This run uses the IHP SG13G2 PDK with a modified .lib file. The gates' delay, capacitance and power values were changed, so the results differ from those of the original IHP SG13G2. The other PDK files (.lef, .gds, wire RC) are unchanged.

**config.mk**
```make
export PLATFORM = ihp-sg13g2
export DESIGN_NAME = inst_queue
export DESIGN_NICKNAME = d
export VERILOG_FILES = /design/src/rtl/inst_queue_pkg.sv /design/src/rtl/inst_decode.sv /design/src/rtl/inst_queue.sv
export SDC_FILE = /design/constraint.sdc
export NUM_CORES = 1
export LEC_CHECK = 0
export BUFFER_PORTS_ARGS = -buffer_cell sg13g2_buf_4
export CORE_ASPECT_RATIO = 0.8
export CORE_MARGIN = 20
export CORE_UTILIZATION = 45
export CTS_CLUSTER_DIAMETER = 150
export CTS_CLUSTER_SIZE = 8
export DETAILED_ROUTE_END_ITERATION = 10
export LIB_FILES = /design/modified/sg13g2_stdcell_typ_1p20V_25C.lib
export PLACE_DENSITY = 0.66
export SLEW_MARGIN = 20
export SYNTH_ARGS = -nofsm -noshare
export SYNTH_HDL_FRONTEND = slang
export SYNTH_HIERARCHICAL = 1
export SYNTH_SLANG_ARGS = --single-unit
export TNS_END_PERCENT = 5
```
**constraint.sdc**
```tcl
create_clock -name clk -period 2.33 [get_ports clk]
set_input_delay 0.233 -clock clk [delete_from_list [all_inputs] [get_ports clk]]
set_output_delay 0.233 -clock clk [all_outputs]
set_load 0.03 [all_outputs]
```
**src/rtl/inst_queue_pkg.sv**
```systemverilog
// Shared word/register sizes, opcode and unit encodings, and the queue entry layout.
// Latency: none (definitions only). Backpressure: n/a.
`ifndef INST_QUEUE_DEFINES_SV
`define INST_QUEUE_DEFINES_SV
`define WORD_SIZE 32
`define REG_SIZE  6
`define UNIT_SIZE 3
`endif

package inst_queue_pkg;

    localparam logic [3:0] OP_LW   = 4'b1100;
    localparam logic [3:0] OP_SW   = 4'b1101;
    localparam logic [3:0] OP_ADD  = 4'b1000;
    localparam logic [3:0] OP_MUL  = 4'b1001;
    localparam logic [3:0] OP_MV   = 4'b1111;
    localparam logic [3:0] OP_HALT = 4'b0001;

    localparam logic [`UNIT_SIZE-1:0] UNIT_LW   = 3'b000;
    localparam logic [`UNIT_SIZE-1:0] UNIT_SW   = 3'b001;
    localparam logic [`UNIT_SIZE-1:0] UNIT_ADD  = 3'b010;
    localparam logic [`UNIT_SIZE-1:0] UNIT_MUL  = 3'b011;
    localparam logic [`UNIT_SIZE-1:0] UNIT_MV   = 3'b100;
    localparam logic [`UNIT_SIZE-1:0] UNIT_HALT = 3'b101;

    typedef struct packed {
        logic [`UNIT_SIZE-1:0] unit;
        logic [`REG_SIZE-1:0]  reg1;
        logic [`REG_SIZE-1:0]  reg2;
        logic [`REG_SIZE-1:0]  reg3;
        logic                  hasimm;
        logic [`WORD_SIZE-1:0] imm;
        logic [`WORD_SIZE-1:0] pc;
    } entry_t;

    // Memory and arithmetic units share the three-register / 15-bit immediate format.
    function automatic logic is_rrr_unit(input logic [`UNIT_SIZE-1:0] unit);
        return (unit == UNIT_LW) || (unit == UNIT_SW) ||
               (unit == UNIT_ADD) || (unit == UNIT_MUL);
    endfunction

endpackage

```
**src/rtl/inst_decode.sv**
```systemverilog
// Combinational instruction decoder feeding the queue write port.
// Latency: 0 cycles. Backpressure: none, pure function of inst/pc.
module inst_decode
    import inst_queue_pkg::*;
(
    input  logic [`WORD_SIZE-1:0] inst,
    input  logic [`WORD_SIZE-1:0] pc,
    output entry_t                entry,
    output logic                  store,
    output logic                  halt
);

    always_comb begin
        entry      = '0;
        store      = 1'b0;
        halt       = 1'b0;
        entry.pc   = pc;
        case (inst[31:28])
            OP_LW:   begin store = 1'b1; entry.unit = UNIT_LW;  end
            OP_SW:   begin store = 1'b1; entry.unit = UNIT_SW;  end
            OP_ADD:  begin store = 1'b1; entry.unit = UNIT_ADD; end
            OP_MUL:  begin store = 1'b1; entry.unit = UNIT_MUL; end
            OP_MV:   begin store = 1'b1; entry.unit = UNIT_MV;  end
            OP_HALT: begin store = 1'b1; entry.unit = UNIT_HALT; halt = 1'b1; end
            default: ;
        endcase

        if (store && is_rrr_unit(entry.unit)) begin
            entry.reg1 = inst[27:22];
            entry.reg2 = inst[21:16];
            if (inst[0]) begin
                entry.hasimm = 1'b1;
                entry.imm    = {{(`WORD_SIZE-15){inst[15]}}, inst[15:1]};
            end else begin
                entry.reg3   = inst[15:10];
            end
        end else if (store && entry.unit == UNIT_MV) begin
            entry.reg1 = inst[27:22];
            if (inst[0]) begin
                entry.hasimm = 1'b1;
                entry.imm    = {{(`WORD_SIZE-22){inst[21]}}, inst[21:0]};
            end else begin
                entry.reg2   = inst[21:16];
            end
        end
    end

endmodule

```
**src/rtl/inst_queue.sv**
```systemverilog
// Decoded-instruction FIFO between fetch and RS; INST_QUEUE_BYPASS_EN adds an empty-queue bypass.
// Latency: 1 cycle push-to-out (0 with bypass on an empty queue).
// Backpressure: in_ready low when full or halted; no pass-through when full.
module inst_queue
    import inst_queue_pkg::*;
#(
    parameter int DEPTH = 8
) (
    input  logic                         clk,
    input  logic                         rst,
    input  logic                         flush,
    input  logic                         in_valid,
    input  logic [`WORD_SIZE-1:0]        in_inst,
    input  logic [`WORD_SIZE-1:0]        in_pc,
    output logic                         in_ready,
    output logic                         out_valid,
    input  logic                         out_ready,
    output logic [2:0]                   out_unit,
    output logic [`REG_SIZE-1:0]         out_reg1,
    output logic [`REG_SIZE-1:0]         out_reg2,
    output logic [`REG_SIZE-1:0]         out_reg3,
    output logic                         out_hasimm,
    output logic signed [`WORD_SIZE-1:0] out_imm,
    output logic [`WORD_SIZE-1:0]        out_pc,
    output logic [$clog2(DEPTH):0]       count,
    output logic                         halted
);

    localparam int PW = $clog2(DEPTH);
    localparam int CW = PW + 1;
    localparam logic [CW-1:0] FULL_CNT = CW'(DEPTH);

    entry_t          mem [DEPTH];
    logic [PW-1:0]   wr_ptr;
    logic [PW-1:0]   rd_ptr;
    logic [CW-1:0]   cnt;
    logic            halt_q;

    entry_t          dec_entry;
    logic            dec_store;
    logic            dec_halt;
    entry_t          head;

    logic            full;
    logic            empty;
    logic            push_fire;
    logic            byp_take;
    logic            do_push;
    logic            do_pop;

    inst_decode u_decode (
        .inst  (in_inst),
        .pc    (in_pc),
        .entry (dec_entry),
        .store (dec_store),
        .halt  (dec_halt)
    );

    assign full      = (cnt == FULL_CNT);
    assign empty     = (cnt == '0);
    assign in_ready  = !full && !halt_q && !rst;
    assign push_fire = in_valid && in_ready;

`ifdef INST_QUEUE_BYPASS_EN
    logic bypass;
    assign bypass    = empty && push_fire && dec_store && !flush;
    assign byp_take  = bypass && out_ready;
    assign out_valid = !empty || bypass;
    assign head      = !empty ? mem[rd_ptr] : (bypass ? dec_entry : '0);
`else
    assign byp_take  = 1'b0;
    assign out_valid = !empty;
    assign head      = !empty ? mem[rd_ptr] : '0;
`endif

    // A bypassed entry never occupies a slot, so it must not also be written.
    assign do_push = push_fire && dec_store && !byp_take;
    assign do_pop  = out_ready && !empty;

    always_ff @(posedge clk) begin
        if (do_push && !flush && !rst) begin
            mem[wr_ptr] <= dec_entry;
        end
    end

    always_ff @(posedge clk) begin
        if (rst) begin
            wr_ptr <= '0;
            rd_ptr <= '0;
            cnt    <= '0;
            halt_q <= 1'b0;
        end else if (flush) begin
            wr_ptr <= '0;
            rd_ptr <= '0;
            cnt    <= '0;
        end else begin
            if (do_push) begin
                wr_ptr <= wr_ptr + 1'b1;
            end
            if (do_pop) begin
                rd_ptr <= rd_ptr + 1'b1;
            end
            case ({do_push, do_pop})
                2'b10:   cnt <= cnt + 1'b1;
                2'b01:   cnt <= cnt - 1'b1;
                default: cnt <= cnt;
            endcase
            if (push_fire && dec_halt) begin
                halt_q <= 1'b1;
            end
        end
    end

    assign out_unit   = head.unit;
    assign out_reg1   = head.reg1;
    assign out_reg2   = head.reg2;
    assign out_reg3   = head.reg3;
    assign out_hasimm = head.hasimm;
    assign out_imm    = head.imm;
    assign out_pc     = head.pc;
    assign count      = cnt;
    assign halted     = halt_q;

endmodule
```
**ihp-sg13g2_excerpts/config.mk**
```make
# From ihp-sg13g2/config.mk (excerpt)
# The design's config.mk overrides what is set with ?=.
export DONT_USE_CELLS += \
sg13g2_lgcp_1 \
sg13g2_sighold \
sg13g2_slgcp_1 \
sg13g2_dfrbp_2
export MIN_ROUTING_LAYER    ?= Metal2
export MAX_ROUTING_LAYER    ?= Metal5
```
**ihp-sg13g2_excerpts/tech.lef**
```lef
# From ihp-sg13g2/lef/sg13g2_tech.lef (excerpt)
LAYER Metal2
  TYPE ROUTING ;
  DIRECTION VERTICAL ;
  PITCH 0.48 ;
  WIDTH 0.20 ;
END Metal2
LAYER Metal3
  TYPE ROUTING ;
  DIRECTION HORIZONTAL ;
  PITCH 0.42 ;
  WIDTH 0.20 ;
END Metal3
LAYER Metal4
  TYPE ROUTING ;
  DIRECTION VERTICAL ;
  PITCH 0.48 ;
  WIDTH 0.20 ;
END Metal4
LAYER Metal5
  TYPE ROUTING ;
  DIRECTION HORIZONTAL ;
  PITCH 0.42 ;
  WIDTH 0.20 ;
END Metal5
# From ihp-sg13g2/lef/sg13g2_stdcell.lef (excerpt)
SITE CoreSite
  CLASS CORE ;
  SIZE 0.48 BY 3.78 ;
END CoreSite
```
**ihp-sg13g2_excerpts/setRC.tcl**
```tcl
# From ihp-sg13g2/setRC.tcl (excerpt)
# kohm/um and pF/um, for estimates until the routed wires are extracted.
set_layer_rc -layer Metal2 -resistance 2.53519E-03 -capacitance 1.69121E-04
set_layer_rc -layer Metal3 -resistance 1.54329E-03 -capacitance 1.82832E-04
set_layer_rc -layer Metal4 -resistance 6.31424E-04 -capacitance 1.66454E-04
set_layer_rc -layer Metal5 -resistance 6.84051E-04 -capacitance 8.57431E-05
set_wire_rc -signal -resistance 2.07259E-03 -capacitance 1.73072E-04
set_wire_rc -clock -resistance 2.48603E-03 -capacitance 1.44812E-04
```
**ihp-sg13g2_excerpts/modified/cells.lib**
```liberty
/* Modified .lib (not the original IHP SG13G2 values) */
/* An excerpt, not the whole library; the values are the modified ones that the flow read. Cells:
   for some kinds of gate, the type with the most total area after synthesis (run 1). It also covers
   part of the worst setup path after synthesis (run 1). Delay tables are given for some arcs of
   that path, cut to the rows and columns near its slews and loads. Where several tables fit an
   arc's edges, the slowest sets its delay; tables that set no delay on this path are left out. The
   other tables are samples, cut to their first index points. Everything else is left out. */
/* /design/modified/sg13g2_stdcell_typ_1p20V_25C.lib (modified) */
library (sg13g2_stdcell_typ_1p20V_25C) {
  delay_model : table_lookup;
  capacitive_load_unit (1,pf);
  leakage_power_unit : "1pW";
  time_unit : "1ns";
  voltage_unit : "1V";
  nom_voltage : 1.2;
  power_lut_template (POWER_7x7ds1) {
    variable_1 : input_transition_time;
    variable_2 : total_output_net_capacitance;
  }
  lu_table_template (TIMING_DELAY_7x7ds1) {
    variable_1 : input_net_transition;
    variable_2 : total_output_net_capacitance;
  }
  power_lut_template (passive_POWER_7x1ds1) {
    variable_1 : input_transition_time;
  }
  cell (sg13g2_a21oi_1) {
    area : 9.072;
    cell_leakage_power : 98.4502;
    pin (Y) {
      direction : "output";
      function : "!((A1*A2)+B1)";
    }
    pin (A1) {
      direction : "input";
      capacitance : 0.00328517;
    }
    pin (A2) {
      direction : "input";
      capacitance : 0.00332394;
    }
    pin (B1) {
      direction : "input";
      capacitance : 0.00313734;
    }
  }
  cell (sg13g2_a21oi_2) {
    area : 14.5152;
    pin (Y) {
      direction : "output";
      function : "!((A1*A2)+B1)";
      timing () {
        related_pin : "A2";
        timing_sense : negative_unate;
        timing_type : combinational;
        cell_rise (TIMING_DELAY_7x7ds1) {
          index_1 ("0.0966, 0.174");
          index_2 ("0.001, 0.0468");
          values ( \
            "0.0871889, 0.24293", \
            "0.104934, 0.273827" \
          );
        }
      }
    }
    pin (A1) {
      direction : "input";
      capacitance : 0.00633621;
    }
    pin (A2) {
      direction : "input";
      capacitance : 0.00662751;
    }
    pin (B1) {
      direction : "input";
      capacitance : 0.00614772;
    }
  }
  cell (sg13g2_and2_1) {
    area : 9.072;
    cell_leakage_power : 74.3094;
    pin (X) {
      direction : "output";
      function : "(A*B)";
    }
    pin (A) {
      direction : "input";
      capacitance : 0.00335618;
    }
    pin (B) {
      direction : "input";
      capacitance : 0.00334768;
    }
  }
  cell (sg13g2_and4_1) {
    area : 14.5152;
    pin (X) {
      direction : "output";
      function : "(A*B*C*D)";
      timing () {
        related_pin : "D";
        timing_sense : positive_unate;
        timing_type : combinational;
        cell_rise (TIMING_DELAY_7x7ds1) {
          index_1 ("0.0966, 0.174, 0.3294");
          index_2 ("0.001, 0.0234, 0.039");
          values ( \
            "0.251428, 0.376272, 0.444372", \
            "0.28222, 0.408633, 0.476716", \
            "0.329561, 0.460039, 0.529319" \
          );
        }
      }
    }
    pin (A) {
      direction : "input";
      capacitance : 0.0031281;
    }
    pin (B) {
      direction : "input";
      capacitance : 0.00329444;
    }
    pin (C) {
      direction : "input";
      capacitance : 0.00328837;
    }
    pin (D) {
      direction : "input";
      capacitance : 0.00329888;
    }
  }
  cell (sg13g2_buf_1) {
    area : 7.2576;
    cell_leakage_power : 56.2617;
    pin (X) {
      direction : "output";
      function : "A";
      internal_power () {
        related_pin : "A";
        rise_power (POWER_7x7ds1) {
          index_1 ("0.0186, 0.0966, 0.174");
          index_2 ("0.001, 0.0234");
          values ( \
            "0.00697159, 0.00747179", \
            "0.00664052, 0.00705051", \
            "0.00668687, 0.00698764" \
          );
        }
      }
    }
    pin (A) {
      direction : "input";
      capacitance : 0.00248973;
    }
  }
  cell (sg13g2_buf_16) {
    area : 45.36;
    pin (X) {
      direction : "output";
      function : "A";
      timing () {
        related_pin : "A";
        timing_sense : positive_unate;
        timing_type : combinational;
        cell_rise (TIMING_DELAY_7x7ds1) {
          index_1 ("0.0186, 0.0966, 0.174");
          index_2 ("0.001, 0.3744, 0.624");
          values ( \
            "0.0917901, 0.213105, 0.285365", \
            "0.15352, 0.276793, 0.3489", \
            "0.193563, 0.320141, 0.391929" \
          );
        }
      }
    }
    pin (A) {
      direction : "input";
      capacitance : 0.0187549;
    }
  }
  cell (sg13g2_dfrbpq_1) {
    area : 48.9888;
    cell_leakage_power : 413.518;
    pin (Q) {
      direction : "output";
      function : "IQ";
      timing () {
        related_pin : "CLK";
        timing_sense : non_unate;
        timing_type : rising_edge;
        cell_rise (TIMING_DELAY_7x7ds1) {
          index_1 ("0.0186, 0.0966");
          index_2 ("0.039, 0.0648, 0.108");
          values ( \
            "0.47677, 0.606136, 0.821311", \
            "0.545641, 0.674363, 0.889681" \
          );
        }
      }
    }
    pin (CLK) {
      direction : "input";
      capacitance : 0.0034344;
      internal_power () {
        rise_power (passive_POWER_7x1ds1) {
          index_1 ("0.0186, 0.0966");
          values ( \
            "0.0157969, 0.0152445" \
          );
        }
      }
    }
    pin (D) {
      direction : "input";
      capacitance : 0.00176033;
    }
    pin (RESET_B) {
      direction : "input";
      capacitance : 0.00630746;
    }
    ff (IQ,IQN) {
      clear : "RESET_B'";
      clocked_on : "CLK";
      next_state : "D";
    }
  }
  cell (sg13g2_inv_1) {
    area : 5.4432;
    cell_leakage_power : 26.4613;
    pin (Y) {
      direction : "output";
      function : "!(A)";
      timing () {
        related_pin : "A";
        timing_sense : negative_unate;
        timing_type : combinational;
        cell_rise (TIMING_DELAY_7x7ds1) {
          index_1 ("0.0186, 0.0966");
          index_2 ("0.001, 0.0234");
          values ( \
            "0.0226212, 0.0933866", \
            "0.0438167, 0.140117" \
          );
        }
      }
    }
    pin (A) {
      direction : "input";
      capacitance : 0.00272408;
    }
  }
  cell (sg13g2_mux2_1) {
    area : 18.144;
    cell_leakage_power : 147.803;
    pin (X) {
      direction : "output";
      function : "(!S*A0)+(S*A1)";
      timing () {
        related_pin : "S";
        timing_sense : negative_unate;
        timing_type : combinational;
        when : "(A0 * !A1)";
        cell_fall (TIMING_DELAY_7x7ds1) {
          index_1 ("0.0186, 0.0966");
          index_2 ("0.001, 0.0234, 0.039");
          values ( \
            "0.177417, 0.261996, 0.308238", \
            "0.22015, 0.304636, 0.351035" \
          );
        }
      }
      internal_power () {
        related_pin : "S";
        rise_power (POWER_7x7ds1) {
          index_1 ("0.0186, 0.0966");
          index_2 ("0.001, 0.0234");
          values ( \
            "0.00862293, 0.0089845", \
            "0.00853616, 0.00887939" \
          );
        }
      }
    }
    pin (A0) {
      direction : "input";
      capacitance : 0.00247469;
    }
    pin (A1) {
      direction : "input";
      capacitance : 0.0025673;
    }
    pin (S) {
      direction : "input";
      capacitance : 0.00449478;
    }
  }
  cell (sg13g2_nand2b_1) {
    area : 9.072;
    cell_leakage_power : 65.5952;
    pin (Y) {
      direction : "output";
      function : "!(!A_N*B)";
      timing () {
        related_pin : "A_N";
        timing_sense : positive_unate;
        timing_type : combinational;
        cell_rise (TIMING_DELAY_7x7ds1) {
          index_1 ("0.0186, 0.0966");
          index_2 ("0.001, 0.0234");
          values ( \
            "0.0625079, 0.141076", \
            "0.102529, 0.181782" \
          );
        }
      }
    }
    pin (A_N) {
      direction : "input";
      capacitance : 0.00230945;
    }
    pin (B) {
      direction : "input";
      capacitance : 0.00311613;
    }
  }
  cell (sg13g2_nor3_1) {
    area : 9.072;
    cell_leakage_power : 40.8862;
    pin (Y) {
      direction : "output";
      function : "!(A+B+C)";
    }
    pin (A) {
      direction : "input";
      capacitance : 0.0033723;
    }
    pin (B) {
      direction : "input";
      capacitance : 0.00338493;
    }
    pin (C) {
      direction : "input";
      capacitance : 0.00324661;
    }
  }
  cell (sg13g2_nor3_2) {
    area : 16.3296;
    pin (Y) {
      direction : "output";
      function : "!(A+B+C)";
      timing () {
        related_pin : "B";
        timing_sense : negative_unate;
        timing_type : combinational;
        cell_fall (TIMING_DELAY_7x7ds1) {
          index_1 ("0.0186, 0.0966, 0.174");
          index_2 ("0.001, 0.0468, 0.078");
          values ( \
            "0.0426338, 0.129622, 0.18657", \
            "0.0869405, 0.206491, 0.267479", \
            "0.111678, 0.265181, 0.336049" \
          );
        }
      }
    }
    pin (A) {
      direction : "input";
      capacitance : 0.00645085;
    }
    pin (B) {
      direction : "input";
      capacitance : 0.00644202;
    }
    pin (C) {
      direction : "input";
      capacitance : 0.00624047;
    }
  }
  cell (sg13g2_o21ai_1) {
    area : 9.072;
    cell_leakage_power : 96.2464;
    pin (Y) {
      direction : "output";
      function : "!((A1+A2)*B1)";
      timing () {
        related_pin : "A1";
        timing_sense : negative_unate;
        timing_type : combinational;
        cell_rise (TIMING_DELAY_7x7ds1) {
          index_1 ("0.0186, 0.0966");
          index_2 ("0.001, 0.0234");
          values ( \
            "0.0875624, 0.292951", \
            "0.124906, 0.335402" \
          );
        }
      }
    }
    pin (A1) {
      direction : "input";
      capacitance : 0.003911;
    }
    pin (A2) {
      direction : "input";
      capacitance : 0.0038751;
    }
    pin (B1) {
      direction : "input";
      capacitance : 0.00372317;
    }
  }
  cell (sg13g2_or2_1) {
    area : 9.072;
    cell_leakage_power : 71.2349;
    pin (X) {
      direction : "output";
      function : "(A+B)";
      timing () {
        related_pin : "A";
        timing_sense : positive_unate;
        timing_type : combinational;
        cell_rise (TIMING_DELAY_7x7ds1) {
          index_1 ("0.0186, 0.0966");
          index_2 ("0.001, 0.0234, 0.039");
          values ( \
            "0.076095, 0.16516, 0.223795", \
            "0.126266, 0.216038, 0.274744" \
          );
        }
      }
    }
    pin (A) {
      direction : "input";
      capacitance : 0.00229594;
    }
    pin (B) {
      direction : "input";
      capacitance : 0.00213632;
    }
  }
  cell (sg13g2_tiehi) {
    area : 7.2576;
    cell_leakage_power : 49.9368;
    pin (L_HI) {
      direction : "output";
      function : "1";
    }
  }
  cell (sg13g2_xor2_1) {
    area : 14.5152;
    cell_leakage_power : 77.6231;
    pin (X) {
      direction : "output";
      function : "(A^B)";
      timing () {
        related_pin : "A";
        timing_sense : non_unate;
        timing_type : combinational;
        cell_rise (TIMING_DELAY_7x7ds1) {
          index_1 ("0.0186, 0.0966, 0.174");
          index_2 ("0.001, 0.0234");
          values ( \
            "0.0804549, 0.261214", \
            "0.119655, 0.306561", \
            "0.143645, 0.344733" \
          );
        }
      }
    }
    pin (A) {
      direction : "input";
      capacitance : 0.00729649;
    }
    pin (B) {
      direction : "input";
      capacitance : 0.00652222;
    }
  }
}
```
(results with the modified .lib)
### Word-level counts from Yosys, hierarchy flattened

Memory sizes are Yosys's and may differ from the RTL's. A register that Yosys moved wholly into a read port is not among the register bits.
Index checks and enable logic that the tools add are counted.

* memories: 1
* input bits: 69
* memory bits (read-only): 0
* bits in registers: 11
* output and inout bits: 93
* bits in latches: 0
* RAM bits: 688
* word-level logic and storage cells: 65

* muxes and demuxes: 18
* multiply operators: 0
* equality and inequality tests: 13
* shift operators: 0
* div/mod/pow operators: 0
* reduce and logical (&&, ||, !) cells: 24
* bitwise operators: 1
* $add $sub $neg: 4
* order comparisons: 0

Memories
* mem: words 8, width 86, read ports 1, clocked after Yosys merged registers in 1, wr ports 1, RTL line inst_queue.sv:33 `entry_t mem [DEPTH];`

Operators by type and width (count)
* 33-bit 2-to-1 mux: 4
* 86-bit 2-to-1 mux: 1
* 4-bit equality test (second input constant): 6
* 12-bit 2-to-1 mux: 2
* 6-bit 2-to-1 mux: 3
* 3-bit one-hot mux with 5 select lines: 1
* 1-bit logical AND: 10
* 4-bit one-hot mux with 2 select lines: 1
* 3-bit by 1-bit adder with 3-bit output (second input constant): 2
* 3-bit by 2-bit equality test with 1-bit output (second input constant): 2
* 3-bit 2-to-1 mux: 2
* 6-bit OR reduction: 1
* 1-bit logical NOT: 5
* 4-bit by 1-bit adder with 4-bit output (second input constant): 1
* 4-bit by 1-bit equality test with 1-bit output (second input constant): 1
* 4-bit logical NOT: 1
* 1-bit 2-to-1 mux: 4
* 4-bit by 1-bit subtractor with 4-bit output (second input constant): 1
* 3-bit by 1-bit equality test with 1-bit output (second input constant): 1
* 3-bit equality test (second input constant): 1
* 3-bit logical NOT: 1
* 1-bit logical OR: 3
* 2-bit by 1-bit equality test with 1-bit output (second input constant): 1
* 2-bit equality test (second input constant): 1
* other kinds (4): 4

### Longest topological paths before layout

Gate-level depths: netlist (run 1).

* depth after elaboration: 10
* depth in mapped cells: 11
* depth with buffers taken out: 8

### Modules after synthesis

Netlist (run 1), hierarchy kept.

By module, submodules not included
* inst_queue: area an instance 59510.5 um^2, cells each 2139, instances 1
* inst_decode: area an instance 1228.3 um^2, cells each 137, instances 1

### Worst setup path after synthesis (run 1)

Ideal clock, no wire load.

* kind: register -> register
* from: register cnt[2] (netlist: count[2])
* to: memory mem[3][53] (netlist bit)
* period minus slack after synthesis: 2.601 ns
* data required time: 2.102 ns
* data arrival time: 2.373 ns
* setup slack: -0.271 ns
* cell stages (with the launch flop): 11
* path buffers: 5
* cells stage by stage: dfrbpq_1 > buf_8 > nor3_2 > a21oi_2 > buf_8 > nor2b_2 > and4_1 > buf_8 > buf_16 > buf_16 > mux2_1

* longest elaborated chain between the ends: 10

RTL lines
* start: declaration: RTL line inst_queue.sv:36 `logic [CW-1:0] cnt;`
* start signal: assignment: RTL line inst_queue.sv:104 `2'b10: cnt <= cnt + 1'b1;`
* start signal: assignment: RTL line inst_queue.sv:105 `2'b01: cnt <= cnt - 1'b1;`
* start signal: assignment: RTL line inst_queue.sv:106 `default: cnt <= cnt;`
* 4-bit equality test: RTL line inst_queue.sv:59 `assign full = (cnt == FULL_CNT);`
* 1-bit logical NOT: RTL line inst_queue.sv:61 `assign in_ready = !full && !halt_q && !rst;`
* 1-bit logical AND (2 in series): RTL line inst_queue.sv:61
* via in_ready: RTL line inst_queue.sv:15 `output logic in_ready,`
* 1-bit logical AND: RTL line inst_queue.sv:62 `assign push_fire = in_valid && in_ready;`
* 1-bit logical AND: RTL line inst_queue.sv:77 `assign do_push = push_fire && dec_store && !byp_take;`
* 1-bit logical AND (2 in series): RTL line inst_queue.sv:81 `if (do_push && !flush && !rst) begin`
* 1-bit 2-to-1 mux: RTL line inst_queue.sv:81
* 1-bit 2-to-1 mux (not written as such): RTL line inst_queue.sv:82 `mem[wr_ptr] <= dec_entry;`
* end: declaration: RTL line inst_queue.sv:33

The timed path passes the listed nets, and every way through them passes these cells.

### Worst setup path after layout (run 1)

* from: register cnt[1] (netlist: count[1])
* to: output out_imm[30]

* longest elaborated chain between the ends: 2

RTL lines
* 4-bit logical NOT: RTL line inst_queue.sv:60 `assign empty = (cnt == '0);`
* 86-bit 2-to-1 mux: RTL line inst_queue.sv:73 `assign head = !empty ? mem[rd_ptr] : '0;`
* end: declaration: RTL line inst_queue.sv:23 `` output logic signed [`WORD_SIZE-1:0] out_imm, ``

No other way between the ends.

### Cells and area after synthesis (run 1), for the excerpt's cell types

Instances and area
* dfrbpq_1: count 702, area 34390.1 um^2
* mux2_1: count 690, area 12519.4 um^2
* buf_1: count 183, area 1328.1 um^2
* a21oi_1: count 95, area 861.8 um^2
* nand2b_1: count 91, area 825.6 um^2
* buf_16: count 13, area 589.7 um^2
* and2_1: count 22, area 199.6 um^2
* nor3_1: count 16, area 145.2 um^2
* inv_1: count 21, area 114.3 um^2
* xor2_1: count 7, area 101.6 um^2
* nor3_2: count 2, area 32.7 um^2
* a21oi_2: count 2, area 29.0 um^2
* or2_1: count 3, area 27.2 um^2
* and4_1: count 1, area 14.5 um^2
* o21ai_1: count 1, area 9.1 um^2
* tiehi: count 1, area 7.3 um^2
* types not in the excerpt (19): count 426, area 9543.7 um^2
* total: count 2276, area 60738.9 um^2

### Slew, load and delay along the worst setup path after synthesis (run 1)

Ideal clock, no wire load.

* kind: register -> register
* launch clock arrival: 0.0000 ns

Arc by arc
* dfrbpq_1: pins CLK -> Q, edges rise -> rise, input slew 0.0000 ns, output load 0.0396 pF, cell delay 0.4633 ns
* buf_8: pins A -> X, edges rise -> rise, input slew 0.3022 ns, output load 0.0189 pF, cell delay 0.2547 ns
* nor3_2: pins B -> Y, edges rise -> fall, input slew 0.0597 ns, output load 0.0123 pF, cell delay 0.0916 ns
* a21oi_2: pins A2 -> Y, edges fall -> rise, input slew 0.1496 ns, output load 0.0096 pF, cell delay 0.1302 ns
* buf_8: pins A -> X, edges rise -> rise, input slew 0.0856 ns, output load 0.0589 pF, cell delay 0.1825 ns
* nor2b_2: pins B_N -> Y, edges rise -> rise, input slew 0.0736 ns, output load 0.0133 pF, cell delay 0.2326 ns
* and4_1: pins D -> X, edges rise -> rise, input slew 0.1409 ns, output load 0.0096 pF, cell delay 0.3172 ns
* buf_8: pins A -> X, edges rise -> rise, input slew 0.1003 ns, output load 0.0574 pF, cell delay 0.1924 ns
* buf_16: pins A -> X, edges rise -> rise, input slew 0.0733 ns, output load 0.1035 pF, cell delay 0.1688 ns
* buf_16: pins A -> X, edges rise -> rise, input slew 0.0680 ns, output load 0.0454 pF, cell delay 0.1454 ns
* mux2_1: pins S -> X, edges rise -> fall, input slew 0.0449 ns, output load 0.0018 pF, cell delay 0.1948 ns

* data arrival time: 2.3734 ns
* data required time: 2.1025 ns
* setup slack: -0.2709 ns

(results with the modified .lib)
==> results of run 1 <==
worst reg2reg max path: cells and delay by family (launching register included):
| family | cells | stage delay [ns] |
|---|---|---|
| and+or+nand+nor | 3 | 0.66 |
| buffers and inverters | 5 | 0.96 |
| muxes | 1 | 0.20 |
| DFF | 1 | 0.36 |
| AOI/OAI and AO/OA | 1 | 0.16 |
through the flow:
stage	std cells	util (%)	total power, mW	hold WS (ns)
after global routing	3323	58.28	38.26	0.04409
after detailed placement	3161	52.50	25.23	0.5161
after CTS	3320	57.77	37.69	0.01556
after floorplan	2977	-	24.91	0.3178
final	3323	58.28	37.63	0.1241
after global placement	3159	52.48	25.20	0.5135
per-layer routing:
layer   vias up  global-route usage, %  routed length [µm]
Metal1    10250                      -                   -
Metal2     9009                  21.02               61200
Metal3      164                  14.32               50030
Metal4        0                 0.2522                1714
Metal5        -                      0                   0
area by class of cell:
class / instances / area, µm²
clock inverters: 1 / 7.258
repair buffers: 526 / 10120
multi-input cells: 1258 / 22900
fillers: 6187 / 55660
flip-flops and latches: 702 / 34400
inverters: 21 / 114.3
tie cells: 702 / 5095
clock buffers: 113 / 5126
worst paths after layout:
| path | startpoint | to | slack [ns] |
|---|---|---|---|
| worst max-delay path | count[1] | out_imm[30] | -0.41 |
| worst min register to register | mem[5][55] | mem[5][55] | 0.53 |
| worst min-delay path | in_valid | halted | 0.12 |
| worst max register to register | count[0] | mem[7][84] | -0.24 |
state kept, by name (all words and copies together) (netlist names), named ones only:
| name | cells |
|---|---|
| wr_ptr | 3 |
| halted | 1 |
| count | 4 |
| mem | 688 |
| rd_ptr | 3 |
what timing repair did:
item | CTS | global route
pin swaps | 2 | 1
setup buffers | 10 | 3
endpoints found under the hold margin | 259 | 0
resized for setup | 147 | 74
hold buffers | 35 | 0
endpoints found under the setup margin | 322 | 652
placed cells by master, fill, tap and decap left out, drive strengths merged, types with 5 or more instances in the layout:
cell type	netlist	layout
nor3	18	18
nor2	18	18
mux4	172	172
nand2b	91	91
nand4	5	5
a21o	20	20
dlygate4sd3	0	35
dfrbpq	702	702
buf	294	604
xor2	7	7
tiehi	1	702
nand2	95	95
a21oi	97	97
mux2	690	690
nand3	5	5
inv	21	22
and2	22	22
power by group through the flow:
stage	clock network, mW	registers, mW	logic [mW]
5_1_grt	13.1	23.9	1.26
6_report	12.6	23.9	1.16
4_1_cts	12.7	23.9	1.11
2_1_floorplan	0	24.2	0.755
3_3_place_gp	0	24.2	1.01
3_5_place_dp	0	24.2	1.02
cells by family after synthesis:
family	after synthesis	share of synthesized area, %
and+or+nand+nor	270	3.815
AOI/OAI and AO/OA	118	1.900
DFF	702	56.62
muxes	862	31.40
buffers and inverters	315	6.061
xor gates and xnor gates	8	0.1912
other	1	0.01195
==> results by group, run 1 <==
Run status
  • Result of the run: finished, violations left
  • Violated checks: max-fanout violations, negative setup slack

Pwr
  • Switching share of power: 12.55%
  • Switching Power: 4.723 mW
  • Comb power frac: 3.1%
  • Fraction of power consumed by the clock network: 33.5%
  • Leakage: 3365 nW
  • Sequential share of power: 63.4%
  • Internal power: 32.90 mW
  • Cell area power density: 484.0 nW/µm²
  • Worst vdd rail ir drop: 10.75 mV

STA
  • Max-slew headroom at the worst pin: 72.72%
  • Total count of max-transition violations in the final report: 0
  • Clock skew: 0.01508 ns
  • Highest achievable clock rate: 365.6 MHz
  • Unrepaired setup endpoints after global routing: yes
  • Max-fanout violation count: 1
  • Final-report setup violation count: 519
  • Sum of negative setup slack: -77.99 ns
  • Part of the cycle the worst path needs: 117.4%
  • Actual transition at the worst max-transition pin: 0.6840 ns
  • Clock period minus final worst setup slack: 2.735 ns
  • Final hold vios: 0
  • Post-route setup slack: -0.4054 ns

Final layout
  • Fin nets: 3385
  • Fraction of layout cells with a size suffix above 1: 17.51%
  • ANT cells: 0
  • Area growth, synth to finish: 28.02%
  • Post-route cell area: 77760 µm²

Placed design
  • Final GP Congestion: 0.4802
  • Post-DP Area: 70040 µm²
  • Detailed Place HPWL: 84170 µm
  • IO Port Bufs: 161
  • Pre-CTS setup slack: -0.6052 ns

Global route
  • Wire length of the first global-routing pass: 170200 µm
  • Maximum number of pins on one net before global-route repair: 17
  • Initial antenna violation count: 0
  • Number of global-route vias before repair: 21930
  • Aggregate global routing overflow: 0
  • Overall routing resource usage: 8.739%

Worst setup path
  • Slowest Stage Delay on Critical Path: 0.35 ns
  • Worst path bufs/invs: 5
  • Critical Path Sink Type: output pin
  • Worst endpoint required time: 2.10 ns
  • Stages on the worst setup path: 8
  • Cell-by-cell listing of the critical path: nor3_2, buf_1, nor2b_2, buf_8, buf_16, buf_16, a21oi_2, buf_8
  • Depth of the worst register-to-register path: 10
  • Startpoint-to-endpoint class of the critical path: register to output pin
  • Slowest stage cell, crit path: sg13g2_dfrbpq_2
  • Family with the most delay on the worst path: buffers and inverters
  • Worst Path Max Fanout: 8
  • Critical Path Start Type: register
  • Worst path arrival time: 2.50 ns

Floorplan
  • Initial core utilization: 45.53%
  • Die boundary height: 368.6 µm
  • Chip Width: 450.8 µm
  • Core Area: 133400 µm²
  • I/O pin count: 162
  • Tap cell count: 0
  • Count of standard-cell rows: 86
  • Die ar.: 166200 µm²

Routing
  • Average wire length per cell after detail routing: 33.99 µm
  • Initial drt markers: 695
  • DR vias: 19430
  • Post-route DRC: 0
  • Final antenna-violating net count: 0
  • Final Routed Wirelength: 112900 µm
  • Iteration count of the initial detailed-routing pass: 4
  • Average vias per placed instance: 5.846

Synthesis
  • Yosys cell types: 35
  • Top_reg_cell synth: sg13g2_dfrbpq_1
  • Share of synthesized area occupied by flip-flops and latches: 56.62%
  • Most instantiated library cell after synthesis: sg13g2_dfrbpq_1
  • Fraction of post-synthesis cell area in the top cell type by area: 56.62%
  • Synthesized area per cell: 26.69 µm²
  • Count of warnings emitted by yosys: 4
  • List of most frequent post-synthesis cells: sg13g2_dfrbpq_1, sg13g2_mux2_1, sg13g2_buf_1
  • Post-synth design cell area: 60740 µm²
  • Synthesized instance count: 2276
  • Cell type with the largest total area after synthesis: sg13g2_dfrbpq_1
  • Most area-consuming cells after synthesis: sg13g2_dfrbpq_1, sg13g2_mux2_1, sg13g2_mux4_1
  • Synth Register Bits: 702

Clock tree
  • H-Tree Level Count: 4
  • CTS Buffer Depth: 3
  • Clock latency on the worst-skew pair: 0.65 ns
  • Clk sinks: 702
  • Clock tree from TritonCTS: done
  • Number of buffers inserted during clock tree synthesis: 105
  • Clk Tree Root Cell: sg13g2_buf_16
  • Clock-pin slew reported for the worst setup and hold paths after clock tree synthesis: 0.05 ns

Min path
  • Kind of path behind the tightest hold check: input pin to register
  • Number of instances on the worst hold path: 4

Flow run
  • Max-cap violation count: 0
(Power assumes the default switching activity.)
==> inputs of run 2 (changes only) <==
Settings changed: CAP_MARGIN set to 20, CORE_MARGIN 20 to 22.
(results with the modified .lib)
==> run 2 against run 1 <==
Compared with the run above: the run still ends with max-fanout violations, negative setup slack unresolved; largest cell class unchanged; clock skew down 0.0043 ns; highest routed layer unchanged; utilization down 0.61 points; critical path type unchanged; global-route usage down 0.23 points; clock-buffer cell count unchanged; critical path depth decreased by 1; register-to-register slack got worse by 0.08 ns; final area shrank 1.0%; combinational power about the same; sequential share of layout area grew 0.47 points; die area increased by 2.0%; sequential power about the same; clock power is essentially flat.
==> results by group, run 2 (synthesis gave the netlist of run 1 again) <==
Worst setup path
  • Startpoint-to-endpoint class of the critical path: register to output pin
  • Worst endpoint required time: 2.10 ns
  • Critical Path Start Type: register
  • Worst path bufs/invs: 4
  • Slowest Stage Delay on Critical Path: 0.35 ns
  • Cell-by-cell listing of the critical path: nor3_2, buf_1, nor2b_2, buf_8, buf_2, a21oi_1, buf_4
  • Worst path arrival time: 2.54 ns
  • Critical Path Sink Type: output pin
  • Family with the most delay on the worst path: buffers and inverters
  • Worst Path Max Fanout: 8
  • Slowest stage cell, crit path: sg13g2_dfrbpq_2

Min path
  • Kind of path behind the tightest hold check: input pin to register

Final layout
  • ANT cells: 0
  • Area growth, synth to finish: 26.68%
  • Number of flip-flops in the largest register: 688
  • Non-filler cells, final: 3326
  • Most common cell after layout, fill and taps aside: sg13g2_tiehi
  • Register containing the most flip-flops in the final layout: mem
  • Number of filler cells placed in the layout: 6331
  • Highest-count cells in the layout ignoring fill and taps: sg13g2_tiehi, sg13g2_dfrbpq_1, sg13g2_mux2_1
  • Fin nets: 3388
  • Fraction of layout cells with a size suffix above 1: 17.95%

Floorplan
  • I/O pin count: 162
  • Core Area: 133400 µm²
  • Count of standard-cell rows: 86
  • Tap cell count: 0
  • Die ar.: 169400 µm²
  • Initial core utilization: 45.53%
  • Chip Width: 454.8 µm
  • Die boundary height: 372.6 µm

Clock tree
  • H-Tree Level Count: 4
  • Clk sinks: 702
  • Clock tree from TritonCTS: done
  • Clock-pin slew reported for the worst setup and hold paths after clock tree synthesis: 0.04 ns
  • Clock latency on the worst-skew pair: 0.65 ns
  • CTS Buffer Depth: 3
  • Number of buffers inserted during clock tree synthesis: 105
  • Clk Tree Root Cell: sg13g2_buf_16

Global route
  • Wire length of the first global-routing pass: 168500 µm
  • Overall routing resource usage: 8.511%
  • Number of global-route vias before repair: 21860
  • Maximum number of pins on one net before global-route repair: 17
  • Initial antenna violation count: 0
  • Aggregate global routing overflow: 0

Pwr
  • Leakage: 3382 nW
  • Worst vdd rail ir drop: 11.75 mV
  • Cell area power density: 489.2 nW/µm²

Placed design
  • Total placed cells including tap cells: 3169
  • Final GP Congestion: 0.4915
  • Detailed Place HPWL: 83660 µm
  • IO Port Bufs: 161

STA
  • Final hold vios: 0
  • Final-report setup violation count: 406
  • Sum of negative setup slack: -75.13 ns
  • Max-fanout violation count: 1
  • Clock period minus final worst setup slack: 2.772 ns
  • Unrepaired setup endpoints after global routing: yes
  • Post-route setup slack: -0.4420 ns
  • Total count of max-transition violations in the final report: 0
  • Max-slew headroom at the worst pin: 76.52%
  • Actual transition at the worst max-transition pin: 0.5887 ns
  • Highest achievable clock rate: 360.8 MHz
  • Clock skew: 0.01080 ns
  • Part of the cycle the worst path needs: 119.0%

Flow run
  • Max-cap violation count: 0

Run status
  • Result of the run: finished, violations left
  • Violated checks: max-fanout violations, negative setup slack

Routing
  • Final Routed Wirelength: 111500 µm
  • Average vias per placed instance: 5.873
  • Iteration count of the initial detailed-routing pass: 4
  • Average wire length per cell after detail routing: 33.54 µm
  • DR vias: 19530
  • Final antenna-violating net count: 0
  • Initial drt markers: 734
  • Post-route DRC: 0
==> run 2: worst register-to-register path, delay by kind of cell (launching register included) <==
family	cells	stage delay [ns]
simple gates	3	0.67
flops	1	0.36
mux	1	0.21
compound gates	1	0.18
buf+inv	4	1.02
==> run 2: stage by stage <==
step	instance area [µm²]	total power [mW]	util, %	worst slack, ns	hold WS, ns
floorplan	65830	24.91	-	-0.07518	0.3178
CTS	76490	37.71	57.33	-0.5909	0.02371
detailed placement	69270	25.24	51.92	-0.7771	0.5165
finish	76940	37.64	57.67	-0.4420	0.07489
global placement	69250	25.21	51.91	-0.4907	0.5143
global route	76940	38.28	57.67	-0.7100	0.002884
==> run 2: repair_timing <==
action,in CTS,in global routing
setup endpoints to repair,472,731
gates cloned,0,0
pin swaps,3,3
gates resized for setup,176,53
hold buffers,34,0
setup buffers,8,1
endpoints found under the hold margin,262,0
==> run 2: worst paths after layout <==
kind | start | to | slack, ns | depth (start not counted)
worst max register to register | count[0] | mem[6][2] | -0.32 | 9
worst min register to register | mem[4][71] | mem[4][71] | 0.53 | 1
worst min-delay path | flush | halted | 0.07 | 4
worst max-delay path | count[1] | out_pc[31] | -0.44 | 7
==> run 2: layout make-up <==
cell class,instances,area [µm²],share of cell area (%)
clock buffers,113,5126,6.662
clock inverters,1,7.258,0.009432
inverters,21,114.3,0.1486
multi-input cells,1258,22970,29.86
flip-flops and latches,702,34400,44.71
tie cells,702,5095,6.622
repair buffers,529,9228,11.99
==> run 2: where the power goes <==
part | internal [mW] | switching, mW
sequential | 23.8 | 0.0998
combinational | 0.601 | 0.573
clock | 8.55 | 4.05
==> run 2: layer usage <==
metal   global-route usage (%)  vias up  wire, µm
Metal1                       -    10280         -
Metal2                   20.64     9066     59830
Metal4                  0.2386        0      2083
Metal5                       0        -         0
Metal3                   13.87      190     49630
